File: src/rtl/sevenseg_pkg.sv
// rtl/sevenseg_pkg.sv - shared 7-segment types, glyph table and lookup helper
package sevenseg_pkg;

  typedef logic [7:0] seg_t;

  localparam seg_t SEG_BLANK = 8'hFF;

  // Active-low gfedcba patterns indexed by nibble value
  localparam logic [6:0] GLYPH [16] = '{
    7'h40, 7'h79, 7'h24, 7'h30,
    7'h19, 7'h12, 7'h02, 7'h78,
    7'h00, 7'h18, 7'h08, 7'h03,
    7'h46, 7'h21, 7'h06, 7'h0E
  };

  function automatic logic [6:0] hex_to_seg(input logic [3:0] nibble);
    return GLYPH[nibble];
  endfunction

endpackage

File: src/rtl/hex_glyph.sv
// rtl/hex_glyph.sv - combinational nibble plus decimal point to active-low segment byte
module hex_glyph
  import sevenseg_pkg::*;
(
  input  logic [3:0] nibble,
  input  logic       dp,
  output seg_t       seg
);

  assign seg = {~dp, hex_to_seg(nibble)};

endmodule

File: src/rtl/hex_display_ctrl.sv
// rtl/hex_display_ctrl.sv - multi-digit 7-segment driver with blanking, blink and enable
module hex_display_ctrl
  import sevenseg_pkg::*;
#(
  parameter int NUM_DIGITS = 6,
  parameter int BLINK_DIV  = 25_000_000
) (
  input  logic                    clk,
  input  logic                    reset_n,
  input  logic                    load,
  input  logic [4*NUM_DIGITS-1:0] value,
  input  logic [NUM_DIGITS-1:0]   dp,
  input  logic [NUM_DIGITS-1:0]   blink_mask,
  input  logic                    lz_blank,
  input  logic                    enable,
  output logic [8*NUM_DIGITS-1:0] segments,
  output logic                    blink_phase
);

  localparam int CNT_W = (BLINK_DIV > 1) ? $clog2(BLINK_DIV) : 1;
  localparam logic [CNT_W-1:0] CNT_LAST = CNT_W'(BLINK_DIV - 1);

  logic [4*NUM_DIGITS-1:0] shadow_value;
  logic [NUM_DIGITS-1:0]   shadow_dp;
  logic [CNT_W-1:0]        blink_cnt;
  logic [NUM_DIGITS-1:0]   lz_hide;
  logic                    leading;
  seg_t                    glyph_seg [NUM_DIGITS];
  logic [8*NUM_DIGITS-1:0] next_segments;

  always_ff @(posedge clk) begin
    if (!reset_n) begin
      shadow_value <= '0;
      shadow_dp    <= '0;
    end else if (load) begin
      shadow_value <= value;
      shadow_dp    <= dp;
    end
  end

  // Free-running blink timebase, deliberately independent of enable and load
  always_ff @(posedge clk) begin
    if (!reset_n) begin
      blink_cnt   <= '0;
      blink_phase <= 1'b0;
    end else if (blink_cnt == CNT_LAST) begin
      blink_cnt   <= '0;
      blink_phase <= ~blink_phase;
    end else begin
      blink_cnt   <= blink_cnt + CNT_W'(1);
    end
  end

  for (genvar g = 0; g < NUM_DIGITS; g++) begin : g_glyph
    hex_glyph u_glyph (
      .nibble (shadow_value[4*g +: 4]),
      .dp     (shadow_dp[g]),
      .seg    (glyph_seg[g])
    );
  end

  // A lit DP counts as significant so the scan stops there; digit 0 always shows
  always_comb begin
    lz_hide = '0;
    leading = lz_blank;
    for (int i = NUM_DIGITS - 1; i >= 1; i--) begin
      if (leading && (shadow_value[4*i +: 4] == 4'h0) && !shadow_dp[i]) begin
        lz_hide[i] = 1'b1;
      end else begin
        leading = 1'b0;
      end
    end
  end

  always_comb begin
    next_segments = '1;
    for (int i = 0; i < NUM_DIGITS; i++) begin
      if (!enable) begin
        next_segments[8*i +: 8] = SEG_BLANK;
      end else if (blink_phase && blink_mask[i]) begin
        next_segments[8*i +: 8] = SEG_BLANK;
      end else if (lz_hide[i]) begin
        next_segments[8*i +: 8] = SEG_BLANK;
      end else begin
        next_segments[8*i +: 8] = glyph_seg[i];
      end
    end
  end

  always_ff @(posedge clk) begin
    if (!reset_n) begin
      segments <= '1;
    end else begin
      segments <= next_segments;
    end
  end

endmodule

File: config.mk
export PLATFORM = ihp-sg13g2
export DESIGN_NAME = hex_display_ctrl
export DESIGN_NICKNAME = d
export VERILOG_FILES = /design/src/rtl/sevenseg_pkg.sv /design/src/rtl/hex_glyph.sv /design/src/rtl/hex_display_ctrl.sv
export SDC_FILE = /design/constraint.sdc
export NUM_CORES = 1
export LEC_CHECK = 0
export BUFFER_PORTS_ARGS = -buffer_cell sg13g2_buf_4
export CORE_MARGIN = 25
export CORE_UTILIZATION = 60
export CTS_CLUSTER_SIZE = 5
export DETAILED_ROUTE_END_ITERATION = 16
export GPL_TIMING_DRIVEN = 0
export PLACE_DENSITY = 0.92
export SLEW_MARGIN = 20
export SYNTH_ARGS = -nofsm -noshare
export SYNTH_HDL_FRONTEND = slang
export SYNTH_HIERARCHICAL = 1
export SYNTH_SLANG_ARGS = --single-unit
File: constraint.sdc
create_clock -name clk -period 2.1 [get_ports clk]
set_clock_uncertainty 0.1 [all_clocks]
set_input_delay 0.315 -clock clk [delete_from_list [all_inputs] [get_ports clk]]
set_output_delay 0.315 -clock clk [all_outputs]
set_load 0.01 [all_outputs]
File: ihp-sg13g2_excerpts/config.mk
# Some lines of ihp-sg13g2/config.mk
# The design's config.mk overrides what is set with ?=.
export DONT_USE_CELLS += \
sg13g2_lgcp_1 \
sg13g2_sighold \
sg13g2_slgcp_1 \
sg13g2_dfrbp_2
export IO_PLACER_V ?= Metal2
export IO_PLACER_H ?= Metal3
export MIN_ROUTING_LAYER    ?= Metal2
export MAX_ROUTING_LAYER    ?= Metal5
File: ihp-sg13g2_excerpts/tech.lef
# Some lines of ihp-sg13g2/lef/sg13g2_tech.lef
LAYER Metal1
  TYPE ROUTING ;
  DIRECTION HORIZONTAL ;
  PITCH 0.42 ;
  WIDTH 0.16 ;
END Metal1
LAYER Metal2
  TYPE ROUTING ;
  DIRECTION VERTICAL ;
  PITCH 0.48 ;
  WIDTH 0.20 ;
END Metal2
LAYER Metal3
  TYPE ROUTING ;
  DIRECTION HORIZONTAL ;
  PITCH 0.42 ;
  WIDTH 0.20 ;
END Metal3
LAYER Metal4
  TYPE ROUTING ;
  DIRECTION VERTICAL ;
  PITCH 0.48 ;
  WIDTH 0.20 ;
END Metal4
LAYER Metal5
  TYPE ROUTING ;
  DIRECTION HORIZONTAL ;
  PITCH 0.42 ;
  WIDTH 0.20 ;
END Metal5
# Some lines of ihp-sg13g2/lef/sg13g2_stdcell.lef
SITE CoreSite
  CLASS CORE ;
  SIZE 0.48 BY 3.78 ;
END CoreSite
File: ihp-sg13g2_excerpts/setRC.tcl
# Some lines of ihp-sg13g2/setRC.tcl
# Resistance in kohm and capacitance in pF, per um of wire. Final timing uses extracted values instead.
set_layer_rc -layer Metal2 -resistance 2.53519E-03 -capacitance 1.69121E-04
set_layer_rc -layer Metal3 -resistance 1.54329E-03 -capacitance 1.82832E-04
set_layer_rc -layer Metal4 -resistance 6.31424E-04 -capacitance 1.66454E-04
set_layer_rc -layer Metal5 -resistance 6.84051E-04 -capacitance 8.57431E-05
set_wire_rc -signal -resistance 2.07259E-03 -capacitance 1.73072E-04
set_wire_rc -clock -resistance 2.48603E-03 -capacitance 1.44812E-04
File: ihp-sg13g2_excerpts/cells.lib
/* Parts of the Liberty data used for synthesis and timing (excerpt, values as in the source).
   Cells: for some kinds of gate, the type with the most instances after synthesis (run 1). It also
   covers part of the worst setup path after synthesis (run 1). Some of that path's arcs have their
   delay table, with only the index points near the path's slews and loads. Of an arc's conditions,
   only those that set its delay on the path are kept. Everything else is left out. */
/* ihp-sg13g2/lib/sg13g2_stdcell_typ_1p20V_25C.lib */
library (sg13g2_stdcell_typ_1p20V_25C) {
  delay_model : table_lookup;
  capacitive_load_unit (1,pf);
  leakage_power_unit : "1pW";
  time_unit : "1ns";
  voltage_unit : "1V";
  input_threshold_pct_fall : 50;
  input_threshold_pct_rise : 50;
  nom_temperature : 25;
  nom_voltage : 1.2;
  output_threshold_pct_fall : 50;
  output_threshold_pct_rise : 50;
  slew_lower_threshold_pct_fall : 20;
  slew_lower_threshold_pct_rise : 20;
  slew_upper_threshold_pct_fall : 80;
  slew_upper_threshold_pct_rise : 80;
  operating_conditions (sg13g2_stdcell_typ_1p20V_25C) {
    process : 1;
    temperature : 25;
    voltage : 1.2;
  }
  lu_table_template (TIMING_DELAY_7x7ds1) {
    variable_1 : input_net_transition;
    variable_2 : total_output_net_capacitance;
  }
  cell (sg13g2_a21oi_1) {
    area : 9.072;
    cell_leakage_power : 114.477;
    pin (Y) {
      direction : "output";
      function : "!((A1*A2)+B1)";
    }
    pin (A1) {
      direction : "input";
      capacitance : 0.00301392;
    }
    pin (A2) {
      direction : "input";
      capacitance : 0.00304949;
    }
    pin (B1) {
      direction : "input";
      capacitance : 0.00287829;
    }
  }
  cell (sg13g2_a221oi_1) {
    area : 14.5152;
    pin (Y) {
      direction : "output";
      function : "!((A1*A2)+(B1*B2)+C1)";
      timing () {
        related_pin : "A2";
        timing_sense : negative_unate;
        timing_type : combinational;
        when : "(A1 * !B1 * !B2 * !C1)";
        cell_fall (TIMING_DELAY_7x7ds1) {
          index_1 ("0.0186, 0.0966");
          index_2 ("0.001, 0.0234, 0.039");
          values ( \
            "0.0552026, 0.155315, 0.220844", \
            "0.0883934, 0.192661, 0.25844" \
          );
        }
      }
    }
    pin (A1) {
      direction : "input";
      capacitance : 0.00296655;
    }
    pin (A2) {
      direction : "input";
      capacitance : 0.00300247;
    }
    pin (B1) {
      direction : "input";
      capacitance : 0.00292453;
    }
    pin (B2) {
      direction : "input";
      capacitance : 0.00302059;
    }
    pin (C1) {
      direction : "input";
      capacitance : 0.0028559;
    }
  }
  cell (sg13g2_buf_8) {
    area : 23.5872;
    pin (X) {
      direction : "output";
      function : "A";
      timing () {
        related_pin : "A";
        timing_sense : positive_unate;
        timing_type : combinational;
        cell_rise (TIMING_DELAY_7x7ds1) {
          index_1 ("0.0186, 0.0966, 0.174");
          index_2 ("0.001, 0.1872, 0.312");
          values ( \
            "0.0558704, 0.128711, 0.172578", \
            "0.0936785, 0.167695, 0.211413", \
            "0.118276, 0.194256, 0.23788" \
          );
        }
      }
    }
    pin (A) {
      direction : "input";
      capacitance : 0.00856578;
    }
  }
  cell (sg13g2_dfrbpq_1) {
    area : 48.9888;
    cell_leakage_power : 510.516;
    pin (Q) {
      direction : "output";
      function : "IQ";
      timing () {
        related_pin : "CLK";
        timing_sense : non_unate;
        timing_type : rising_edge;
        cell_rise (TIMING_DELAY_7x7ds1) {
          index_1 ("0.0186, 0.0966, 0.174");
          index_2 ("0.001, 0.0234, 0.039");
          values ( \
            "0.156312, 0.221556, 0.264872", \
            "0.193883, 0.259702, 0.303134", \
            "0.219552, 0.28525, 0.328671" \
          );
        }
      }
    }
    pin (CLK) {
      direction : "input";
      capacitance : 0.00276968;
    }
    pin (D) {
      direction : "input";
      capacitance : 0.00141962;
    }
    pin (RESET_B) {
      direction : "input";
      capacitance : 0.00508666;
    }
    ff (IQ,IQN) {
      clear : "RESET_B'";
      clocked_on : "CLK";
      next_state : "D";
    }
  }
  cell (sg13g2_nand2b_1) {
    area : 9.072;
    cell_leakage_power : 128.618;
    pin (Y) {
      direction : "output";
      function : "!(!A_N*B)";
    }
    pin (A_N) {
      direction : "input";
      capacitance : 0.00224218;
    }
    pin (B) {
      direction : "input";
      capacitance : 0.00302537;
    }
  }
  cell (sg13g2_nand4_1) {
    area : 10.8864;
    pin (Y) {
      direction : "output";
      function : "!(A*B*C*D)";
      timing () {
        related_pin : "A";
        timing_sense : negative_unate;
        timing_type : combinational;
        cell_fall (TIMING_DELAY_7x7ds1) {
          index_1 ("0.0186, 0.0966, 0.174");
          index_2 ("0.001, 0.0234, 0.039");
          values ( \
            "0.0571422, 0.23621, 0.358715", \
            "0.0832838, 0.269501, 0.392465", \
            "0.101703, 0.302745, 0.426483" \
          );
        }
      }
    }
    pin (A) {
      direction : "input";
      capacitance : 0.00287103;
    }
    pin (B) {
      direction : "input";
      capacitance : 0.00301034;
    }
    pin (C) {
      direction : "input";
      capacitance : 0.00302907;
    }
    pin (D) {
      direction : "input";
      capacitance : 0.00299934;
    }
  }
}
Cells and area after synthesis (run 1), for the excerpt's cell types

Instances and area:

| library cell                  | count | area (um^2) |
|---|---|---|
| dfrbpq_1                      | 104   | 5,094.8 |
| nand2b_1                      | 76    | 689.5 |
| a21oi_1                       | 44    | 399.2 |
| a221oi_1                      | 16    | 232.2 |
| buf_8                         | 15    | 353.8 |
| nand4_1                       | 14    | 152.4 |
| types not in the excerpt (30) | 366   | 3,468.2 |
| all cells                     | 635   | 10,390.2 |

Worst setup path after synthesis (run 1), arc by arc

No wires, ideal clock.

Path type: reg2reg
Clock arrival at the launching flip-flop: 0.0000 ns

Arc by arc:

| library cell | arc    | transitions | slew at the input (ns) | fanout | output load (pF) | cell delay (ns) | output arrival (ns) |
|---|---|---|---|---|---|---|---|
| dfrbpq_1     | CLK->Q | rise->rise  | 0.0000                 | 4      | 0.0138           | 0.1847          | 0.1847 |
| and4_1       | B->X   | rise->rise  | 0.0665                 | 1      | 0.0087           | 0.1744          | 0.3591 |
| buf_8        | A->X   | rise->rise  | 0.0610                 | 10     | 0.0316           | 0.0885          | 0.4476 |
| nand4_1      | A->Y   | rise->fall  | 0.0310                 | 5      | 0.0172           | 0.1915          | 0.6391 |
| nor3_2       | C->Y   | fall->rise  | 0.2211                 | 4      | 0.0179           | 0.1787          | 0.8178 |
| buf_8        | A->X   | rise->rise  | 0.1707                 | 10     | 0.0305           | 0.1293          | 0.9470 |
| a221oi_1     | A2->Y  | rise->fall  | 0.0355                 | 1      | 0.0014           | 0.0643          | 1.0114 |

Data arrival time: 1.0114 ns
Data required time: 1.8620 ns
Setup slack: 0.8506 ns

==> results of run 1 <==
[kinds of logic after synthesis]
| group | count (synthesis) | synth area share (%) |
|---|---|---|
| AOI/OAI and AO/OA | 126 | 12.4 |
| xor gates and xnor gates | 14 | 1.96 |
| buffers and inverters | 69 | 7.30 |
| DFF | 104 | 49.0 |
| muxes | 4 | 0.699 |
| other | 1 | 0.0699 |
| and+or+nand+nor | 317 | 28.6 |
[how the worst max path moves through the flow]
stage / from / to / depth (start not counted) / slack, ns
3_3_place_gp: blink_cnt[7] / blink_cnt[12] / 4 / 0.67
4_1_cts: blink_cnt[0] / blink_cnt[14] / 8 / 0.25
3_5_place_dp: blink_cnt[0] / blink_cnt[14] / 8 / 0.27
5_1_grt: blink_cnt[0] / blink_cnt[14] / 8 / 0.1
2_1_floorplan: blink_cnt[1] / blink_cnt[14] / 6 / 0.85
6_report: blink_cnt[2] / blink_cnt[14] / 8 / 0.23
[cell usage after synthesis (3+ instances only)]
cell type | number | area, um^2
a21o_1 | 3 | 38.1
and2_1 | 11 | 99.8
and4_1 | 4 | 58.1
a221oi_1 | 16 | 232
nor2b_2 | 16 | 203
nand3b_1 | 7 | 88.9
xnor2_1 | 6 | 87.1
buf_8 | 15 | 354
inv_1 | 27 | 147
and3_1 | 5 | 63.5
nor2b_1 | 14 | 127
nand2b_1 | 76 | 689
a22oi_1 | 24 | 260
nor2_1 | 28 | 203
or2_1 | 8 | 72.6
or4_1 | 5 | 72.6
nor3_2 | 5 | 81.6
o21ai_1 | 39 | 354
nand4_1 | 14 | 152
mux2_1 | 4 | 72.6
xor2_1 | 8 | 116
nor3_1 | 15 | 136
or3_1 | 6 | 76.2
nand2_1 | 68 | 494
nand3_1 | 26 | 236
buf_4 | 3 | 43.5
dfrbpq_1 | 104 | 5090
a21oi_1 | 44 | 399
nor4_1 | 6 | 65.3
buf_1 | 22 | 160
[report_power, final]
part	switching, uW	internal (uW)
clock network	477	586
registers	35.1	2690
logic	218	237
total	729	3510
[worst max-delay path: stages (launching register included)]
cell	delay, ns
dfrbpq_1	0.21
and4_1	0.19
buf_8	0.09
buf_1	0.15
nand4_1	0.29
nor3_2	0.24
buf_8	0.14
buf_1	0.18
a221oi_1	0.15
[through the flow]
step                      power (uW)  cells  util [%]  setup slack, ns  hold WS [ns]
final                           4240    897      78.3            0.228        0.0486
after global routing            4380    897      78.3           0.0950        0.0226
after CTS                       4260    897      78.3            0.250        0.0279
after detailed placement        3190    872      75.7            0.274         0.211
after global placement          3160    826      73.7            0.667         0.198
after floorplan                 3010    738         -            0.851         0.183
[per-layer routing]
layer   wire length, um  global-route usage [%]
Metal2            11700                    23.8
Metal3             8290                    12.3
Metal4             1210                   0.229
Metal5               12                       0
[layout make-up]
type	instances	area, um^2
Buffer	42	611
Clock buffer	17	392
Clock inverter	8	43.5
Fill cell	685	3660
Inverter	27	147
Multi-Input combinational cell	461	4530
Sequential cell	104	5090
Tie cell	104	755
Timing Repair Buffer	134	1610
[sequential cells by signal (all words and copies together), names as in the netlist]
| signal | count |
|---|---|
| blink_cnt | 25 |
| shadow_value | 24 |
| shadow_dp | 6 |
| segments | 48 |
| blink_phase | 1 |
==> run_results.csv, run 1 <==
group,metric,value,unit
global_route,antenna_found_initial,0,
finish,area_growth_syn_to_layout,26.9,%
routing,ant_nets,0,
timing,fin_crit,1.87,ns
finish,design_area,13200,um^2
timing,finalSetupTns,0,ns
routing,vias,5341,
routing,viasPerCell,5.95,
die,taps,0,
timing,tightest_slew,0.336,ns
worst_setup_path,required,2.19,ns
worst_hold_path,hp-start,"value[6]",
routing,drc_errors,0,
routing,drt_iter0_markers,358,
die,start_util,61.7,%
timing,drv_fanout,1,
routing,drt_wl_total,21.2,mm
worst_hold_path,hp-class,"primary input to flop",
global_route,grt_max_degree,17,
power_and_ir_drop,power_density,322,nW/um^2
clock_tree,tritoncts,"built",
routing,routedWlPerCell,23.7,um
die,io_pins,90,
worst_setup_path,worstReg2RegEnd,"blink_cnt[14]",
die,core-area,16800,um^2
synth,synth-seq-cells,104,
place,placed_cell_area,12700,um^2
timing,slew_violations,0,
clock_tree,clockRootBuffer,"buf_4",
clock_tree,clock-sinks,104,
worst_setup_path,crit_fanout,8,
outcome,status,"finished, violations left",
die,die_y,182,um
finish,antenna_cells,0,
worst_setup_path,r2r_cells,8,
finish,layout_common_cells,"104 x dfrbpq_1, 104 x tiehi, 92 x buf_4",
finish,fin_nets,932,
synth,ys.flop_type,"dfrbpq_1",
global_route,grt_pass1_wl,33.7,mm
clock_tree,cts_resized,0,
die,dieArea,33000,um^2
worst_setup_path,ff2ff_setup_slack,0.23,ns
global_route,grt_use_total,8.73,%
worst_setup_path,r2r-start,"blink_cnt[2]",
place,gp_congestion,0.556,
power_and_ir_drop,ir_drop,0.00583,V
synth,avgSynthCellArea,16.4,um^2
timing,setup_violations,0,
timing,rsz0062_at_grt,"no",
global_route,overflow,0,
global_route,grt_pass1_vias,5212,
clock_tree,clkTransAtPathRegs,0.04,ns
synth,ys_warn_count,9,
routing,drt-pass1-iter-count,5,
outcome,violations,"max-fanout violations",
worst_setup_path,cp.arrival,1.96,ns
die,die_x,182,um
worst_setup_path,crit_type,"flop to flop",
clock_tree,cts_hold_repair.buffers,0,
worst_hold_path,hold_path_end,"shadow_value[6]",
clock_tree,cts_buffer_depth,2,
worst_setup_path,crit_path_end_kind,"flop",
clock_tree,cts_setup_buffers,0,
place,hpwl,16.6,mm
clock_tree,cts_made_buffers,17,
place,io_buffers,88,
clock_tree,insertion_delay,0.34,ns
die,rows,34,
finish,drive_gt1_share,16.6,%
power_and_ir_drop,power_leakage,0.325,uW
clock_tree,cts-htree-levels,4,
worst_hold_path,hold_path_depth,3,
synth,synth.distinct_cells,36,
timing,hold_viol_final,0,
synth,syn_area,10400,um^2
worst_setup_path,critPathLaunchType,"flop",
timing,relSlewSlack,86.6,%
synth,syn_inst,635,
timing,max_freq,0.534,GHz
synth,synth_seq_area_share,49.0,%
timing,fin_crit_sh,89.1,%
job,maxCapViolCount,0,
Power figures use the tool's default switching activity.
==> run 2, diff against run 1 <==
==> constraint.sdc (replaced) <==
create_clock -name clk -period 2.1 [get_ports clk]
set_clock_uncertainty 0.1 [all_clocks]
set_input_delay 0.21 -clock clk [delete_from_list [all_inputs] [get_ports clk]]
set_output_delay 0.21 -clock clk [all_outputs]
set_load 0.01 [all_outputs]
==> run 2 against run 1 <==
The flow still finishes with violations (max-fanout violations). Utilization is 2.9 points higher. Routed wire length is 5.0% higher. First-iteration DRC count is 6.1% higher. Register-to-register slack worse by 0.02 ns. Sequential share of layout area is 1.4 points lower. Design area is 3.7% higher. Setup slack worse by 0.025 ns. Largest cell class unchanged. Highest routed layer unchanged.
==> run_results.csv, run 2 (synthesis results as in run 1) <==
group,metric,value,unit
worst_setup_path,crit_end,"blink_cnt[14]",
global_route,grt_pass1_vias,5414,
timing,hold_viol_final,0,
timing,drv_fanout,1,
finish,antenna_cells,0,
worst_hold_path,hp-class,"primary input to flop",
power_and_ir_drop,power_density,313,nW/um^2
finish,top_register,"segments",
timing,fin_crit,1.90,ns
worst_setup_path,cp-startpoint,"blink_cnt[1]",
finish,multi_input_area,4530,um^2
routing,drt_iter0_markers,380,
power_and_ir_drop,p_clk_share,25.0,%
die,die_y,182,um
power_and_ir_drop,sw_frac_of_total,17.4,%
timing,tightest_slew,0.397,ns
finish,largest_reg_flops,48,
worst_setup_path,r2r-start,"blink_cnt[1]",
timing,fin_crit_sh,90.3,%
worst_setup_path,crit_fanout,8,
power_and_ir_drop,power_leakage,0.312,uW
place,hpwl,16.6,mm
clock_tree,cts_setup_buffers,0,
routing,drt-pass1-iter-count,5,
routing,routedWlPerCell,24.0,um
finish,drive_gt1_share,16.1,%
worst_setup_path,path_depth,8,
timing,finalSetupTns,0,ns
timing,relSlewSlack,84.2,%
clock_tree,tritoncts,"built",
clock_tree,cts-htree-levels,4,
clock_tree,cts_buffer_depth,2,
clock_tree,clock-sinks,104,
power_and_ir_drop,power.switching,747,uW
finish,layout_common_cells,"104 x dfrbpq_1, 104 x tiehi, 92 x buf_4",
worst_setup_path,crit_type,"flop to flop",
finish,fillers,617,
worst_setup_path,required,2.19,ns
die,dieArea,33000,um^2
global_route,antenna_found_initial,0,
worst_setup_path,crit_family,"simple AND/OR/NAND/NOR gates",
outcome,status,"finished, violations left",
die,taps,0,
timing,slew_violations,0,
worst_setup_path,cp_slowest_cell,"nand4_1",
finish,final_util,81.2,%
power_and_ir_drop,intPower,3540,uW
clock_tree,insertion_delay,0.34,ns
power_and_ir_drop,pwr-share-seq,63.5,%
routing,drt_wl_total,22.3,mm
global_route,overflow,0,
place,placed_cell_area,12700,um^2
global_route,grt_use_total,9.19,%
worst_setup_path,crit_path_end_kind,"flop",
finish,reg.largest.list,"segments (48), blink_cnt (25), shadow_value (24)",
routing,vias,5583,
finish,area_growth_syn_to_layout,31.6,%
die,start_util,61.7,%
finish,design_area,13700,um^2
place,io_buffers,88,
finish,fin_nets,962,
worst_setup_path,r2r_cells,8,
worst_setup_path,crit_chain,"and4_1, buf_8, buf_1, nand4_1, nor3_2, buf_8, buf_1, a221oi_1",
timing,max_freq,0.527,GHz
worst_setup_path,critPathLaunchType,"flop",
timing,rsz0062_at_grt,"no",
die,core-area,16800,um^2
die,die_x,182,um
place,gp_congestion,0.556,
worst_setup_path,cp.arrival,1.99,ns
job,maxCapViolCount,0,
routing,ant_nets,0,
power_and_ir_drop,ir_drop,0.00580,V
die,rows,34,
global_route,grt_pass1_wl,35.5,mm
finish,ff_latch_area,5090,um^2
routing,drc_errors,0,
worst_setup_path,ff2ff_setup_slack,0.20,ns
worst_setup_path,cpPeakStageDelay,0.29,ns
routing,viasPerCell,6.02,
clock_tree,clockRootBuffer,"buf_4",
outcome,violations,"max-fanout violations",
clock_tree,cts_made_buffers,17,
worst_setup_path,worstReg2RegEnd,"blink_cnt[14]",
worst_setup_path,cp_num_buf_inv,4,
die,io_pins,90,
timing,setup_violations,0,
global_route,grt_max_degree,17,
power_and_ir_drop,combPwrFrac,11.5,%
clock_tree,clkTransAtPathRegs,0.04,ns
-- run 2: timing repair --
action / in CTS / in global routing
endpoints found under the setup margin: 0 / 0
gates resized for setup: 0 / 0
hold buffers: 30 / 0
endpoints found under the hold margin: 30 / 0
-- run 2: layout make-up --
cell class,count,area share (%)
plain buffers,42,4.47
multi-input cells,461,33.1
repair buffers,164,15.4
flip-flops and latches,104,37.3
clock buffers,17,2.87
inverters,27,1.07
clock inverters,8,0.318
tie cells,104,5.52
-- run 2: through the flow --
step | instances | setup slack (ns) | total power, uW | hold WS (ns)
after floorplan | 738 | 0.851 | 3010 | 0.183
after global placement | 826 | 0.667 | 3160 | 0.198
after detailed placement | 872 | 0.274 | 3190 | 0.211
after CTS | 927 | 0.250 | 4290 | 0.0406
after global routing | 927 | 0.0621 | 4430 | 0.0385
final | 927 | 0.204 | 4290 | 0.0563
-- run 2: tightest hold or removal path, stage by stage --
cell    delay [ns]
buf_4         0.07
and2_1        0.08
mux2_1        0.10
-- run 2: routing by layer --
metal	up-vias	global-route usage, %	wire length [um]
Metal1	2749	-	-
Metal2	2499	25.6	12000
Metal3	328	12.4	8500
Metal4	7	0.403	1720
Metal5	-	0	51
-- run 2: worst min-delay path by stage --
stage	end	from	cells after the start	slack, ns
final	blink_phase	reset_n	3	0.06
after detailed placement	blink_cnt[0]	blink_cnt[0]	1	0.21
after global placement	shadow_dp[0]	shadow_dp[0]	2	0.20
after CTS	blink_cnt[6]	reset_n	4	0.04
after global routing	blink_phase	reset_n	3	0.04
after floorplan	shadow_dp[0]	shadow_dp[0]	2	0.18
-- run 2: power groups by stage --
stage | clock, uW | combinational (uW) | sequential, uW
6_report | 1070 | 493 | 2720
5_1_grt | 1160 | 538 | 2730
4_1_cts | 1090 | 486 | 2720
3_5_place_dp | 0 | 445 | 2750
3_3_place_gp | 0 | 402 | 2750
2_1_floorplan | 0 | 251 | 2760
